[config.mk]
export PLATFORM = asap7
export DESIGN_NAME = traffic_light_ctrl
export DESIGN_NICKNAME = d
export VERILOG_FILES = /design/src/rtl/traffic_pkg.sv /design/src/rtl/phase_timer.sv /design/src/rtl/traffic_light_ctrl.sv
export SDC_FILE = /design/constraint.sdc
export NUM_CORES = 1
export LEC_CHECK = 0
export ABC_CLOCK_PERIOD_IN_PS = 950
export BUFFER_PORTS_ARGS = -buffer_cell BUFx2_ASAP7_75t_R
export CORE_UTILIZATION = 50
export CORNER = WC
export DETAILED_ROUTE_END_ITERATION = 6
export PLACE_DENSITY = 0.78
export SYNTH_ARGS = -nofsm -noshare
export SYNTH_HDL_FRONTEND = slang
export SYNTH_SLANG_ARGS = --single-unit
[constraint.sdc]
# times in ps, capacitances in fF
create_clock -name clk_light_cnt -period 950 [get_ports clk_light_cnt]
set_input_delay 95 -clock clk_light_cnt [delete_from_list [all_inputs] [get_ports clk_light_cnt]]
set_output_delay 95 -clock clk_light_cnt [all_outputs]
set_load 5 [all_outputs]
[src/rtl/traffic_pkg.sv]
// Shared definitions for the intersection controller: phase encoding,
// lamp patterns and the phase-to-lamp decode helpers.
package traffic_pkg;

  typedef enum logic [2:0] {
    NS_GREEN  = 3'd0,
    NS_YELLOW = 3'd1,
    ALLRED_A  = 3'd2,
    EW_GREEN  = 3'd3,
    EW_YELLOW = 3'd4,
    ALLRED_B  = 3'd5,
    FLASH     = 3'd6
  } state_e;

  // One-hot lamp patterns {red, yellow, green}
  localparam logic [2:0] RED = 3'b100;
  localparam logic [2:0] YEL = 3'b010;
  localparam logic [2:0] GRN = 3'b001;
  localparam logic [2:0] OFF = 3'b000;

  // Successor in the normal cycle; FLASH never reaches here
  function automatic state_e next_phase(input state_e s);
    state_e n;
    case (s)
      NS_GREEN:  n = NS_YELLOW;
      NS_YELLOW: n = ALLRED_A;
      ALLRED_A:  n = EW_GREEN;
      EW_GREEN:  n = EW_YELLOW;
      EW_YELLOW: n = ALLRED_B;
      default:   n = NS_GREEN;
    endcase
    return n;
  endfunction

  function automatic logic [2:0] ns_lamp(input state_e s, input logic blink);
    logic [2:0] l;
    case (s)
      NS_GREEN:  l = GRN;
      NS_YELLOW: l = YEL;
      FLASH:     l = blink ? YEL : OFF;
      default:   l = RED;
    endcase
    return l;
  endfunction

  function automatic logic [2:0] ew_lamp(input state_e s, input logic blink);
    logic [2:0] l;
    case (s)
      EW_GREEN:  l = GRN;
      EW_YELLOW: l = YEL;
      FLASH:     l = blink ? YEL : OFF;
      default:   l = RED;
    endcase
    return l;
  endfunction

endpackage

[src/rtl/phase_timer.sv]
// Down-counter holding the ticks remaining in the current phase.
// Load wins over decrement; the count never decrements below zero.
module phase_timer #(
  parameter int               CNT_W   = 4,
  parameter logic [CNT_W-1:0] RST_VAL = '0
) (
  input  logic             i_clk,
  input  logic             i_rst_n,
  input  logic             i_en,
  input  logic             i_load,
  input  logic [CNT_W-1:0] i_load_val,
  output logic [CNT_W-1:0] o_cnt,
  output logic             o_last
);

  logic [CNT_W-1:0] r_cnt;

  // Count register: reset to the first phase duration, load or decrement
  always_ff @(posedge i_clk or negedge i_rst_n) begin
    if (!i_rst_n) begin
      r_cnt <= RST_VAL;
    end else if (i_load) begin
      r_cnt <= i_load_val;
    end else if (i_en && (r_cnt != '0)) begin
      r_cnt <= r_cnt - CNT_W'(1);
    end
  end

  assign o_cnt  = r_cnt;
  assign o_last = (r_cnt == CNT_W'(1));

endmodule

[src/rtl/traffic_light_ctrl.sv]
// Two-road intersection controller: NS/EW green, yellow and all-red
// clearance phases, pedestrian shortening of green, flashing-yellow mode.
module traffic_light_ctrl
  import traffic_pkg::*;
#(
  parameter int CNT_W      = 4,
  parameter int T_GREEN_NS = 9,
  parameter int T_GREEN_EW = 9,
  parameter int T_YELLOW   = 3,
  parameter int T_ALLRED   = 1,
  parameter int PED_MIN    = 3
) (
  input  logic             clk_light_cnt,
  input  logic             rst_n,
  input  logic             en,
  input  logic             ped_req,
  input  logic             flash_req,
  output logic [2:0]       ns_light,
  output logic [2:0]       ew_light,
  output logic [CNT_W-1:0] phase_cnt,
  output logic             ped_pending,
  output logic [2:0]       state
);

  localparam logic [CNT_W-1:0] D_GNS = CNT_W'(T_GREEN_NS);
  localparam logic [CNT_W-1:0] D_GEW = CNT_W'(T_GREEN_EW);
  localparam logic [CNT_W-1:0] D_YEL = CNT_W'(T_YELLOW);
  localparam logic [CNT_W-1:0] D_AR  = CNT_W'(T_ALLRED);
  localparam logic [CNT_W-1:0] D_PED = CNT_W'(PED_MIN);

  function automatic logic [CNT_W-1:0] phase_dur(input state_e s);
    logic [CNT_W-1:0] d;
    case (s)
      NS_GREEN:             d = D_GNS;
      EW_GREEN:             d = D_GEW;
      NS_YELLOW, EW_YELLOW: d = D_YEL;
      ALLRED_A, ALLRED_B:   d = D_AR;
      default:              d = '0;
    endcase
    return d;
  endfunction

  state_e           r_state;
  logic             r_blink;
  logic             r_ped;
  logic [2:0]       r_ns_light;
  logic [2:0]       r_ew_light;

  state_e           w_next_state;
  logic             w_next_blink;
  logic             w_load;
  logic [CNT_W-1:0] w_load_val;
  logic             w_dec;
  logic             w_ped_clr;
  logic             w_ped_set;
  logic [CNT_W-1:0] w_cnt;
  logic             w_last;

  phase_timer #(
    .CNT_W   (CNT_W),
    .RST_VAL (D_GNS)
  ) u_timer (
    .i_clk      (clk_light_cnt),
    .i_rst_n    (rst_n),
    .i_en       (w_dec),
    .i_load     (w_load),
    .i_load_val (w_load_val),
    .o_cnt      (w_cnt),
    .o_last     (w_last)
  );

  // Next-phase decision; one action per enabled tick: flash > phase end > ped
  always_comb begin
    w_next_state = r_state;
    w_next_blink = r_blink;
    w_load       = 1'b0;
    w_load_val   = '0;
    w_dec        = 1'b0;
    w_ped_clr    = 1'b0;
    if (en) begin
      if ((r_state != FLASH) && flash_req) begin
        w_next_state = FLASH;
        w_load       = 1'b1;
        w_load_val   = '0;
        w_next_blink = 1'b1;
        w_ped_clr    = 1'b1;
      end else if (r_state == FLASH) begin
        if (flash_req) begin
          w_next_blink = ~r_blink;
        end else begin
          w_next_state = ALLRED_B;
          w_load       = 1'b1;
          w_load_val   = D_AR;
          w_next_blink = 1'b0;
        end
      end else if (w_last) begin
        w_next_state = next_phase(r_state);
        w_load       = 1'b1;
        w_load_val   = phase_dur(w_next_state);
        w_ped_clr    = (w_next_state == NS_YELLOW) || (w_next_state == EW_YELLOW);
      end else if (((r_state == NS_GREEN) || (r_state == EW_GREEN)) &&
                   r_ped && (w_cnt > D_PED)) begin
        w_load     = 1'b1;
        w_load_val = D_PED;
        w_ped_clr  = 1'b1;
      end else begin
        w_dec = 1'b1;
      end
    end
    // Requests latch on every edge, enabled or not, except while flashing
    w_ped_set = ped_req && (r_state != FLASH);
  end

  // FSM state, blink, pedestrian latch and registered lamp outputs
  always_ff @(posedge clk_light_cnt or negedge rst_n) begin
    if (!rst_n) begin
      r_state    <= NS_GREEN;
      r_blink    <= 1'b0;
      r_ped      <= 1'b0;
      r_ns_light <= GRN;
      r_ew_light <= RED;
    end else begin
      r_state    <= w_next_state;
      r_blink    <= w_next_blink;
      r_ped      <= w_ped_set | (r_ped & ~w_ped_clr);
      r_ns_light <= ns_lamp(w_next_state, w_next_blink);
      r_ew_light <= ew_lamp(w_next_state, w_next_blink);
    end
  end

  assign ns_light    = r_ns_light;
  assign ew_light    = r_ew_light;
  assign phase_cnt   = w_cnt;
  assign ped_pending = r_ped;
  assign state       = r_state;

endmodule

# After elaboration in Yosys (flattened, before gate mapping)
# Cells that the tools add are included.
# word_totals
reg_bits	15
latch_bits	0
ramBits	0
romBits	0
input_bits	5
output_inout_bits	14
wordCells	84
memories	0
# classes
addsub	1
mul	0
div_mod_pow	0
n_lt_le_gt_ge	1
n_eq_ne	16
shifts	0
mux	41
bitwise_logic	4
n_reduce_logical	15
# ops
operator	n
3-bit two-way mux	9
4-bit two-way mux	6
1-bit two-way mux	20
3-bit == test, second input constant	6
3-bit one-hot mux with 3 select lines	2
3-bit by 2-bit == test with 1-bit output, second input constant	5
3-bit one-hot mux with 5 select lines	1
4-bit one-hot mux with 3 select lines	1
3-bit by 1-bit == test with 1-bit output, second input constant	3
3-bit logical NOT	3
2-bit OR reduction	3
1-bit logical AND	5
4-bit by 1-bit == test with 1-bit output, second input constant	1
4-bit by 2-bit greater-than comparator with 1-bit output, second input constant	1
2-bit two-way mux	2
4-bit nonzero test	1
4-bit by 1-bit subtractor with 4-bit output, second input constant	1
3-bit inequality test, second input constant	1
1-bit logical OR	2
1-bit NOT	2
2-bit nonzero test	1
1-bit AND	1
1-bit bitwise OR	1

# Longest topological paths before layout
# Gate-level depths: netlist (run 1).
# depth
word_depth	15
mapped_depth	8

# By module
# From an unflattened synthesis (run 1), not the netlist that was laid out.
# unflattened
cells_unflattened	111
hier_area_um2	15.178
# modules_own_cells
mod	n_inst	cells_per_inst	area_each_um2	seq_area_each_um2
traffic_light_ctrl	1	84	11.329	4.170
phase_timer	1	27	3.849	1.516

# Least setup slack after synthesis (run 1)
# Ideal clock, no wire load.
# synth_timing
path_kind	register -> register
from	reg r_state[1] (netlist: state[1])
to	reg r_ns_light[1] (netlist: ns_light[1])
setup_ps	33.0
arrival_time_ps	406.9
t_required_ps	917.0
slack_ps	510.1
stages_incl_launch_ff	8
n_path_buf	1
path_cell_list	DFFASRHQNx1 INVx1 AND3x1 AOI221x1 INVx3 OA21x2 AO32x1 BUFx3
# synth_via
elab_chain_cells	12
# synth_rtl
item	line_no	rtl
start, declared	traffic_light_ctrl.sv:43	state_e r_state;
start signal, assigned	traffic_light_ctrl.sv:123	r_state <= w_next_state;
3-bit == test, or another cell as far along	traffic_pkg.sv:24	case (s)
3-bit one-hot mux with 5 select lines	traffic_pkg.sv:24	
3-bit two-way mux	traffic_light_ctrl.sv:96	end else if (w_last) begin
3-bit two-way mux	traffic_light_ctrl.sv:87	end else if (r_state == FLASH) begin
3-bit two-way mux	traffic_light_ctrl.sv:81	if ((r_state != FLASH) && flash_req) begin
3-bit two-way mux	traffic_light_ctrl.sv:80	if (en) begin
3-bit two-way mux	traffic_light_ctrl.sv:96	
3-bit two-way mux	traffic_light_ctrl.sv:87	
3-bit two-way mux (*)	traffic_light_ctrl.sv:81	
3-bit two-way mux (*)	traffic_light_ctrl.sv:80	
net w_next_state[2]	traffic_light_ctrl.sv:49	state_e w_next_state;
3-bit == test, or another cell as far along	traffic_pkg.sv:37	case (s)
3-bit one-hot mux with 3 select lines (*)	traffic_pkg.sv:37	
end signal, assigned	traffic_light_ctrl.sv:126	r_ns_light <= ns_lamp(w_next_state, w_next_blink);
end, declared	traffic_light_ctrl.sv:46	logic [2:0] r_ns_light;
# Mark *: on every way through the listed nets, which the timed path passes. The rest lies on a longest branch. The select of a mux whose other input is x is not followed.
# A chain may end at the register's enable or synchronous reset.

# Final worst setup path (run 1)
# layout_timing
from	reg r_state[2] (netlist: state[2])
to	reg u_timer.r_cnt[2] (netlist: u_timer.o_cnt[2])
# layout_via
elab_chain_cells	11
# layout_rtl
item	line_no	rtl
3-bit by 2-bit == test with 1-bit output / 3-bit logical NOT (equally long branches)	traffic_light_ctrl.sv:101	end else if (((r_state == NS_GREEN) || (r_state == EW_GREEN)) &&
1-bit logical OR	traffic_light_ctrl.sv:101	
1-bit logical AND	traffic_light_ctrl.sv:101	
1-bit logical AND	traffic_light_ctrl.sv:102	r_ped && (w_cnt > D_PED)) begin
1-bit two-way mux	traffic_light_ctrl.sv:101	
1-bit two-way mux	traffic_light_ctrl.sv:96	
1-bit two-way mux	traffic_light_ctrl.sv:87	
1-bit two-way mux	traffic_light_ctrl.sv:81	
1-bit two-way mux	traffic_light_ctrl.sv:80	
1-bit logical AND	phase_timer.sv:24	end else if (i_en && (r_cnt != '0)) begin
2-bit nonzero test (no line)	n/a	
end signal, assigned	phase_timer.sv:23	r_cnt <= i_load_val;
end signal, assigned	phase_timer.sv:25	r_cnt <= r_cnt - CNT_W'(1);
end, declared	phase_timer.sv:16	logic [CNT_W-1:0] r_cnt;
# Parallel ways exist; a longest one is shown, timed or not.

==> results of run 1 <==
per-stage QoR:
step	total power, mW	utilization
after CTS	0.114	0.604
after detailed placement	0.103	0.590
after global routing	0.118	0.604
after floorplan	0.0985	-
after global placement	0.102	0.590
final	0.113	0.604
cells in the mapped netlist, drive strengths merged:
master / number / area share
AND2: 7 / 0.038
AND3: 8 / 0.058
AND4: 4 / 0.025
AND5: 1 / 0.0072
AO21: 5 / 0.027
AO22: 1 / 0.0081
AO31: 2 / 0.029
AO32: 4 / 0.029
AOI21: 6 / 0.043
AOI22: 1 / 0.0090
AOI221: 1 / 0.013
BUF: 10 / 0.086
DFFASRHQN: 15 / 0.35
INV: 19 / 0.057
NAND2: 4 / 0.022
NAND3: 3 / 0.030
NOR2: 2 / 0.011
OA21: 6 / 0.038
OA211: 1 / 0.0072
OAI21: 5 / 0.036
OR2: 2 / 0.011
OR3: 2 / 0.011
OR4: 2 / 0.014
TIEHI: 1 / 0.0027
XNOR2: 4 / 0.041
metal layers:
| layer | GRT usage | routed length (µm) | vias up |
|---|---|---|---|
| M2 | 0.136 | 101 | 584 |
| M7 | 0 | 0 | - |
| M6 | 0 | 0 | 0 |
| M3 | 0.118 | 129 | 66 |
| M1 | - | - | 427 |
| M5 | 0.0231 | 9 | 0 |
| M4 | 0.0170 | 30 | 10 |
power by group:
part	internal (mW)	switching (mW)	leakage, nW
registers	0.0237	0.00945	36.0
clock network	0.00598	0.00493	7.07
logic	0.0296	0.0396	120
total	0.0592	0.0540	163
cell type report:
class / instances / area share
tap: 40 / 0.0636
sequential: 15 / 0.310
inverter: 19 / 0.0501
clock buffer: 4 / 0.0231
multi-input combinational: 71 / 0.446
timing repair buffer: 18 / 0.0716
tie: 15 / 0.0358
critical path, cell delays in order, from the launching register on:
cell	delay, ps
DFFASRHQNx1_ASAP7_75t_R	149
NOR2x1_ASAP7_75t_R	82
AO32x1_ASAP7_75t_R	77
OR4x1_ASAP7_75t_R	64
XNOR2x2_ASAP7_75t_R	45
AND2x2_ASAP7_75t_R	28
cell families after synthesis:
logic type / after synthesis / share of synthesized area
buffers and inverters: 29 / 0.142
other: 1 / 0.00270
flip-flops: 15 / 0.351
AO/OA/AOI/OAI: 32 / 0.239
XOR/XNOR: 4 / 0.0405
AND/OR/NAND/NOR: 35 / 0.225
registers in the layout (all words and copies together), names as in the netlist:
| signal | cells |
|---|---|
| ew_light | 3 |
| ns_light | 3 |
| ped_pending | 1 |
| r_blink | 1 |
| state | 3 |
| u_timer.o_cnt | 4 |
path summary, 6_finish.rpt:
check	cells past startpoint	from	slack, ps	to
max reg2reg	5	state[2]	484	u_timer.o_cnt[2]
max in group asynchronous	1	rst_n	852	u_timer.o_cnt[3]
min reg2reg	1	r_blink	91	r_blink
min in group clk_light_cnt	2	ped_req	52	ped_pending
min	1	rst_n	33	ew_light[1]
max	5	state[2]	484	u_timer.o_cnt[2]
==> summary by stage, run 1 <==
Finish
In the layout the commonest cells are BUFx2_ASAP7_75t_R, DFFASRHQNx1_ASAP7_75t_R, TIEHIx1_ASAP7_75t_R. 0 antenna diodes ended up in the layout. The filler cells instantiated in the layout total 175. The area taken by multi-input logic gates is ~8.2 µm².

The area growth from synthesis to layout is 13.1%. Registers take 5.69 µm². The final instance count without filler cells is 182. The share of post-route cells with drive strength above 1 is 0.359. After the last flow step, the layout net total stands at about 150. Leaving out fill and tap cells, the most frequent cell in the layout is BUFx2_ASAP7_75t_R. Once layout is done, the placed cells without fillers occupy about 18 µm².

Place
Counting tap cells, the placed design contains a total of between 150 and 200 instances. The half-perimeter wire length after placement is ~210 µm. The post-placement cell area is between 15 and 20 µm². Before CTS, the worst setup slack after placement is slightly below 500 ps.

The count of input and output buffers is 18. The routability-driven placement congestion ratio is 0.484.

Floorplanning
The starting utilization of the core area is 0.534. After floorplanning, the core was divided into 20 placement rows. The floorplan core area is 30.3 µm². The die is ~7.7 µm tall.

In this run the horizontal extent of the chip is between 7 and 8 µm. The full die area is ~59 µm². The number of top-level pins is 19.

Synth
For this run, the register share of the synthesized area comes to 0.351. Averaged over all synthesized cells, the footprint is approximately 0.14 µm². The netlist area before placement is between 15 and 20 µm². The number of different library cells used by synthesis comes to 34. In the synthesized netlist, the number of instances is around 120. The post-synthesis sequential element count is 15.

The number of warnings printed during yosys synthesis is 1.

Timing
Measured against its own limit, the worst slew margin works out to 0.543. On the final layout, the worst clock skew is approximately 4.8 ps. The post-route fraction of the period consumed by the critical path is 0.491. Adding up every negative setup slack in the final design gives 0 ps. The final-report max-slew violation count was 0. For the finished layout, the period the worst path requires is ~470 ps. The measured slew at the worst slew-check pin is between 100 and 150 ps.

The final number of setup-violating endpoints is 0. Setup repair after global routing left no endpoint under its margin. The fmax is ~2.1 GHz.

The worst path setup slack after routing is 484 ps. The number of endpoints with negative hold slack in the final report is 0. The worst slack on hold paths is 33.0 ps.

Routing
The ratio of routed vias to standard cells is approximately 6. The DRC marker count from the first detailed-route iteration is 70. After detailed routing, the average wire length per cell comes to 1.48 µm. In the routed design, unresolved DRC markers number 0. The total wirelength of the detailed-routed design is around 270 µm. The detailed-route via count is between 1000 and 1500. The count of nets left with antenna violations after detail routing is 0. The first detailed-routing pass took 2 iterations.

Global routing
The global router's overall resource usage is 0.0602. The first global-routing pass estimated about 470 µm of wire. The pin count of the biggest net entering global routing is 16. The number of global-route vias before repair is 1042. Global routing finished with a remaining overflow of 0.

Power
Dividing total power by cell area gives a power density of a little over 6000 nW/µm². In this run the static leakage power is between 150 and 200 nW. IR analysis of the VDD net gives a maximum drop of ~0.0031 V.

Clock network
The quantity of hold-fixing buffers added after cts is 0. The TritonCTS clock tree is built. Once the clock tree was built, the setup fixing pass inserted 0 buffers. In this run, post-CTS repair resized a total of 0 instances. The clock passes through at most 2 buffers. In this run the number of H-tree levels came out at 1.

The clock-pin slew on the worst setup and hold paths is 44 ps. CTS placed an instance of BUFx2_ASAP7_75t_R at the clock tree root. The count of clock tree sinks is 15. The worst-skew pair later-pin latency is between 60 and 70 ps. The number of clock buffers added by TritonCTS is 3.

Critical path
STA puts the critical path data required time at approximately 990 ps. The sort of element at the start of the critical path is a flip-flop. The data arrival at the endpoint of the critical path is between 500 and 600 ps. The type of destination of the critical path is a flip-flop.

The critical path is of the flip-flop to flip-flop type. The largest fanout on the critical path is 10.

Outcome
The run finished with clean final reports.

Min path
The type of the worst min-delay path is primary input to async pin.

Run
The number of max-cap violations is 0.
Note: power is estimated with default switching activity, not from simulation.
==> inputs of run 2 (changes only) <==
Settings changed: ABC_CLOCK_PERIOD_IN_PS 950 to 450.
Clock period 950 ps to 450 ps, I/O delays scaled along.
==> summary by stage, run 2 (synthesis gave the netlist of run 1 again) <==
Floorplanning
The floorplan core area is 30.3 µm² (unchanged). The full die area is 59.2 µm² (unchanged). The x dimension of the die is 7.69 µm (unchanged). The number of top-level pins is 19 (unchanged). The number of core rows is 20 (unchanged). The starting utilization of the core area is 0.534 (unchanged). The chip height is 7.69 µm (unchanged).

Critical path
The endpoint required time on the critical path is 487 ps (-506 ps). The slowest cell on the critical path is DFFASRHQNx1_ASAP7_75t_R. The peak per-stage delay on the critical path is 129 ps (-20 ps). The count of buffer and inverter cells on the critical path is 0 (unchanged). The most critical setup path has its startpoint at state[1]. The most prevalent standard cell on the critical path is XNOR2x2_ASAP7_75t_R. In this design, the largest share of critical-path delay is due to flip-flops.

The path type of the worst setup path is flip-flop to flip-flop. The data arrival at the endpoint of the critical path was 467 ps (-43 ps). The critical path goes through XNOR2x2 > AO32x1 > OR4x1 > XNOR2x2 > AND2x2. The sort of element at the start of the critical path is a flip-flop.

The largest fanout on the critical path is 6 (-4). The type of destination of the critical path is a flip-flop. The launch instance of the worst register-to-register path is state[1].

Finish
The library cells used most frequently in the layout, excluding fill and tap cells, are BUFx2_ASAP7_75t_R, DFFASRHQNx1_ASAP7_75t_R, TIEHIx1_ASAP7_75t_R. From synthesis to final layout, the design area changed by 17.6%. The leading cell type in the layout, fill and taps excluded is BUFx2_ASAP7_75t_R. The count of inserted antenna diode cells is 0 (unchanged).

The count of filler cells inserted in the layout is 188 (+7.4%). The share of post-route cells with drive strength above 1 is 0.401 (+0.0422). The number of flip-flops in the largest register is 4 (unchanged). The number of nets in the layout is 158 (+6.8%). The post-layout instance area came to 19.1 µm² (+4.0%).

Power
The clock network fraction of design power is 0.091 (-0.005). The switching power as a share of total power was 0.470 (-0.00647). The highest ir drop seen on vdd is 0.00667 V (+110%).

The proportion of power drawn by flip-flops and latches was 0.260 (-0.032). The reported leakage power is 174 nW (+6.3%). The power per standard cell area is 13000 nW/µm² (+110%). The net switching power is 0.117 mW (+120%).

The combinational group share of total power is 0.649 (+0.038). The internal power component is 0.132 mW (+120%).

Global routing
The remaining global-route overflow is 0 (unchanged). The global-route wire length before repair is 478 µm (+2.1%). The number of global-route vias before repair is 1085 (+4.1%). The pin count of the biggest net entering global routing is 16 (unchanged). The global router's overall resource usage is 0.0638 (+0.00359).

Clock network
The number of buffers added by the clock tree synthesis step is 3 (unchanged). The post-CTS setup repair buffer count is 0 (unchanged). The clock-pin slew on the worst setup and hold paths is 43 ps (-2 ps). The count of clock tree sinks came to 15 (unchanged). The worst-case clock buffer depth came to 2 (unchanged). The worst-skew pair later-pin latency is 64 ps (about the same).

The TritonCTS clock tree is built. The clock tree root buffer cell is BUFx2_ASAP7_75t_R. The H-tree depth came to 1 (unchanged).

The quantity of hold-fixing buffers added after cts is 1 (+1). The post-cts sizing count is 0 (unchanged).

Timing
The final number of setup-violating endpoints was 0 (unchanged). The relative max-transition margin is 0.660 (+0.117). The post-route fraction of the period consumed by the critical path came to 0.955 (+0.464). The final clock skew came to 5.02 ps (+0.230 ps). The final-report max-slew violation count is 0 (unchanged).

The worst path setup slack after routing is 20.3 ps (-463 ps). The number of endpoints with negative hold slack in the final report is 0 (unchanged). The measured slew at the worst slew-check pin is 109 ps (-37.5 ps). Setup repair after global routing left no endpoint under its margin. The accumulated negative setup slack came to 0 ps (unchanged). The fmax is 2.33 GHz (+8.6%). The shortest period the worst path allows is 430 ps (-36.8 ps).

Place
The count of input and output buffers was 18 (unchanged). The routability-driven placement congestion ratio was 0.485 (+0.12%). The post-placement cell area is 18.6 µm² (+3.7%). The half-perimeter wire length after placement is 239 µm (+13%). The worst setup slack after placement is 29.6 ps (-460 ps).

Run
The number of max-cap violations came to 0 (unchanged).

Routing
The mean routed wirelength per cell is 1.50 µm (+1.1%). The DRC marker count from the first detailed-route iteration was 39 (-44%). The routed length on M4 came to 33 µm (+10%). The first-pass iteration count of the detailed router is 4 (+2). The detailed-route via count is 1131 (+4.0%). The ratio of routed vias to standard cells is 5.89 (-1.4%). The count of nets left with antenna violations after detail routing is 0 (unchanged).

The sum of routed wire segments on M2 is 98 µm (-3.0%). The post-detailed-route DRC marker count is 0 (unchanged). The total wirelength of the detailed-routed design came to 288 µm (+6.7%).

The total M3 wirelength after detailed routing is 149 µm (+16%).

Min path
The type of the worst min-delay path is primary input to flip-flop. The startpoint identified for the worst hold timing path is ped_req.

Outcome
The flow ran to the end, and the final reports show no timing, DRC or antenna violations.
run 2: changes by cell type in the layout (fill, tap and decap cells not counted):
| cell | delta |
|---|---|
| BUFx2_ASAP7_75t_R | +10 |
run 2: area by class of cell:
type | count | area [µm²] | share of cell area
Inverter | 19 | 0.919 | 0.0482
Multi-Input combinational cell | 71 | 8.16 | 0.428
Clock buffer | 4 | 0.423 | 0.0222
Sequential cell | 15 | 5.69 | 0.298
Timing Repair Buffer | 28 | 2.04 | 0.107
Tie cell | 15 | 0.656 | 0.0344
Tap cell | 40 | 1.17 | 0.0612
run 2: power groups by stage:
stage | Sequential, mW | Clock, mW | Combinational [mW]
after floorplan | 0.0603 | 0 | 0.147
after global placement | 0.0650 | 0 | 0.159
after detailed placement | 0.0655 | 0 | 0.161
after CTS | 0.0645 | 0.0228 | 0.161
after global routing | 0.0655 | 0.0241 | 0.168
final | 0.0646 | 0.0226 | 0.161
run 2: through the flow:
step	std cells	hold slack [ps]	utilization	power (mW)
after global routing	192	1.19	0.628	0.258
final	192	2.87	0.628	0.248
after detailed placement	187	65.8	0.612	0.226
after floorplan	130	2.16	-	0.208
after global placement	187	64.7	0.612	0.224
after CTS	192	2.13	0.628	0.249
run 2: worst register-to-register path, delay by kind of cell (launching register included):
family	cells	stage delay [ps]
XOR/XNOR	2	125
AO/OA/AOI/OAI	1	59
AND/OR/NAND/NOR	2	90
flip-flops	1	129
run 2: worst paths after layout:
path                            slack (ps)  cells after the start                to
worst max-delay path                    20                      5  u_timer.o_cnt[2]
worst min-delay path                     3                      2       ped_pending
worst max register to register          20                      5  u_timer.o_cnt[2]
worst min register to register          90                      1           r_blink
max in group asynchronous              379                      2  u_timer.o_cnt[3]
min in group asynchronous                6                      2       ew_light[1]
run 2: metal layers:
metal / vias up / track usage / share of wire
M7: - / 0 / 0
M4: 11 / 0.0219 / 0.11
M5: 0 / 0.0202 / 0.024
M6: 0 / 0 / 0
M1: 447 / - / -
M2: 602 / 0.136 / 0.34
M3: 71 / 0.132 / 0.52
==> inputs of run 3 (changes only) <==
Settings changed: CORE_UTILIZATION 50 to 56, PLACE_DENSITY 0.78 to 0.85.
==> summary by stage, run 3 (synthesis gave the netlist of run 1 again) <==
Clock network
The worst-skew pair later-pin latency was 64 ps (about the same). The clock-pin slew on the worst setup and hold paths was 44 ps (+2 ps). The post-cts sizing count is 0 (unchanged). The worst-case clock buffer depth is 2 (unchanged).

The root buffer cell chosen for the clock tree is BUFx2_ASAP7_75t_R. TritonCTS built the clock tree. The number of buffers added by the clock tree synthesis step was 3 (unchanged). The count of clock tree sinks is 15 (unchanged). The H-tree depth was 1 (unchanged).

Place
The routability-driven placement congestion ratio is 0.478 (-1.5%). The count of placed standard cells including taps is 185 (-1.1%). The post-placement cell area is 18.5 µm² (-0.24%).

The count of input and output buffers came to 18 (unchanged). The half-perimeter wire length after placement is 233 µm (-2.4%).

Power
The switching power as a share of total power was 0.470 (about the same). The power per standard cell area is 13100 nW/µm² (+0.53%). The proportion of power drawn by flip-flops and latches came to 0.263 (+0.003). The internal power component was 0.132 mW (+0.29%). The combinational group share of total power came to 0.644 (-0.005). The reported leakage power is 174 nW (+0.26%).

The highest ir drop seen on vdd was 0.00687 V (+3.0%). The net switching power came to 0.117 mW (+0.30%). The clock network fraction of design power is 0.093 (+0.002).

Routing
The post-detailed-route DRC marker count is 0 (unchanged). The total wirelength of the detailed-routed design was 290 µm (+0.69%). The mean routed wirelength per cell is 1.53 µm (+1.8%).

The ratio of routed vias to standard cells was 6.21 (+5.4%). The DRC marker count from the first detailed-route iteration was 32 (-18%). The first-pass iteration count of the detailed router is 3 (-1). The count of nets left with antenna violations after detail routing is 0 (unchanged). The detailed-route via count is 1180 (+4.3%).

Critical path
Among cell families on the critical path, the largest total delay comes from flip-flops. The largest fanout on the critical path came to 6 (unchanged). The data arrival at the endpoint of the critical path was 472 ps (+5 ps). STA classifies the critical path endpoint as a flip-flop.

The path type of the worst setup path is flip-flop to flip-flop. The worst setup path is launched from a flip-flop. The slowest cell on the critical path is DFFASRHQNx1_ASAP7_75t_R.

The signal on the critical path passes through XNOR2x2 > AO32x1 > OR4x1 > XNOR2x2 > AND2x2. The count of buffer and inverter cells on the critical path is 0 (unchanged). The timing startpoint of the critical path is state[1]. The peak per-stage delay on the critical path was 130 ps (+2 ps). The worst reg-to-reg setup slack is 17 ps (-3 ps). The endpoint required time on the critical path is 489 ps (+2 ps). The launch instance of the worst register-to-register path is state[1]. The cell that appears most often on the critical path is XNOR2x2_ASAP7_75t_R.

Finish
The share of post-route cells with drive strength above 1 is 0.401 (unchanged). The final instance count without filler cells is 190 (-1.0%). In the layout the commonest cells are BUFx2_ASAP7_75t_R, DFFASRHQNx1_ASAP7_75t_R, TIEHIx1_ASAP7_75t_R. From synthesis to final layout, the design area changed by 17.4%. The post-layout instance area is 19.0 µm² (-0.23%). The number of flip-flops in the largest register is 4 (unchanged). The number of nets in the layout is 158 (unchanged). The leading cell type in the layout, fill and taps excluded is BUFx2_ASAP7_75t_R.

The count of inserted antenna diode cells is 0 (unchanged).

Floorplanning
The number of top-level pins came to 19 (unchanged). The floorplan core area is 27.4 µm² (-9.6%). The full die area is 54.4 µm² (-8.0%). The number of core rows was 19 (-5.0%).

The chip height was 7.38 µm (-4.1%). The starting utilization of the core area is 0.591 (+0.0565). The x dimension of the die is 7.38 µm (-4.1%).

Timing
The number of endpoints with negative hold slack in the final report is 0 (unchanged). The relative max-transition margin is 0.652 (-0.00808). The measured slew at the worst slew-check pin is 111 ps (+2.59 ps). The post-route fraction of the period consumed by the critical path is 0.961 (+0.00631). Setup repair after global routing left no endpoint under its margin.

The final number of setup-violating endpoints is 0 (unchanged). The shortest period the worst path allows is 433 ps (+2.84 ps). The accumulated negative setup slack is 0 ps (unchanged). The fmax is 2.31 GHz (-0.66%).

The final clock skew is 5.15 ps (+0.126 ps). The final-report max-slew violation count is 0 (unchanged).

Run
The number of max-cap violations is 0 (unchanged).

Global routing
The global-route wire length before repair came to 485 µm (+1.5%). The number of global-route vias before repair is 1124 (+3.6%). The remaining global-route overflow is 0 (unchanged). The global router's overall resource usage came to 0.0713 (+0.00753). The pin count of the biggest net entering global routing is 16 (unchanged).

Outcome
The run finished with clean final reports.

Min path
The startpoint identified for the worst hold timing path is ped_req. The path class of the tightest hold or removal check is primary input to flip-flop.
==> run 3: cell types whose count changed in the layout (fill, tap and decap cells not counted) <==
cell | previous run | this run
BUFx2_ASAP7_75t_R | 31 | 30
BUFx3_ASAP7_75t_R | 0 | 1
==> run 3: power groups by stage <==
| stage | Combinational (mW) | Sequential [mW] | Clock (mW) |
|---|---|---|---|
| after floorplan | 0.147 | 0.0603 | 0 |
| after global placement | 0.158 | 0.0658 | 0 |
| after detailed placement | 0.160 | 0.0665 | 0 |
| after CTS | 0.161 | 0.0655 | 0.0228 |
| after global routing | 0.168 | 0.0666 | 0.0237 |
| final | 0.160 | 0.0655 | 0.0231 |
==> run 3: final timing paths <==
path                               endpoint  depth (start not counted)
min in group asynchronous  u_timer.o_cnt[2]                          2
hold reg to reg                     r_blink                          1
setup reg to reg           u_timer.o_cnt[2]                          5
setup / recovery           u_timer.o_cnt[2]                          5
hold / removal                  ped_pending                          2
max in group asynchronous       ew_light[2]                          2
==> run 3: cell type report <==
cell class,count,area [µm²]
clock buffer,4,0.423
multi-input combinational,71,8.16
inverter,19,0.919
tie,15,0.656
timing repair buffer,28,2.06
tap,38,1.11
sequential,15,5.69
fill,150,8.41
==> run 3: metal layers <==
metal  global-route usage  share of wire  wire, µm
M4                 0.0112          0.097        28
M2                  0.171           0.38       109
M6                      0              0         0
M3                  0.140           0.49       142
M7                      0              0         0
M5                 0.0269          0.031         9
==> run 3: through the flow <==
stage	hold slack, ps	util	total power, mW	setup WS (ps)
6_report	3.25	0.693	0.249	17.5
5_1_grt	3.05	0.693	0.258	6.37
4_1_cts	3.68	0.693	0.249	18.3
3_5_place_dp	65.1	0.675	0.226	26.9
3_3_place_gp	64.3	0.675	0.223	30.7
2_1_floorplan	2.16	-	0.208	10.1
==> run 3: repair_timing <==
action	CTS	global route
setup buffers	0	0
hold endpoints to repair	15	0
hold buffers	1	0
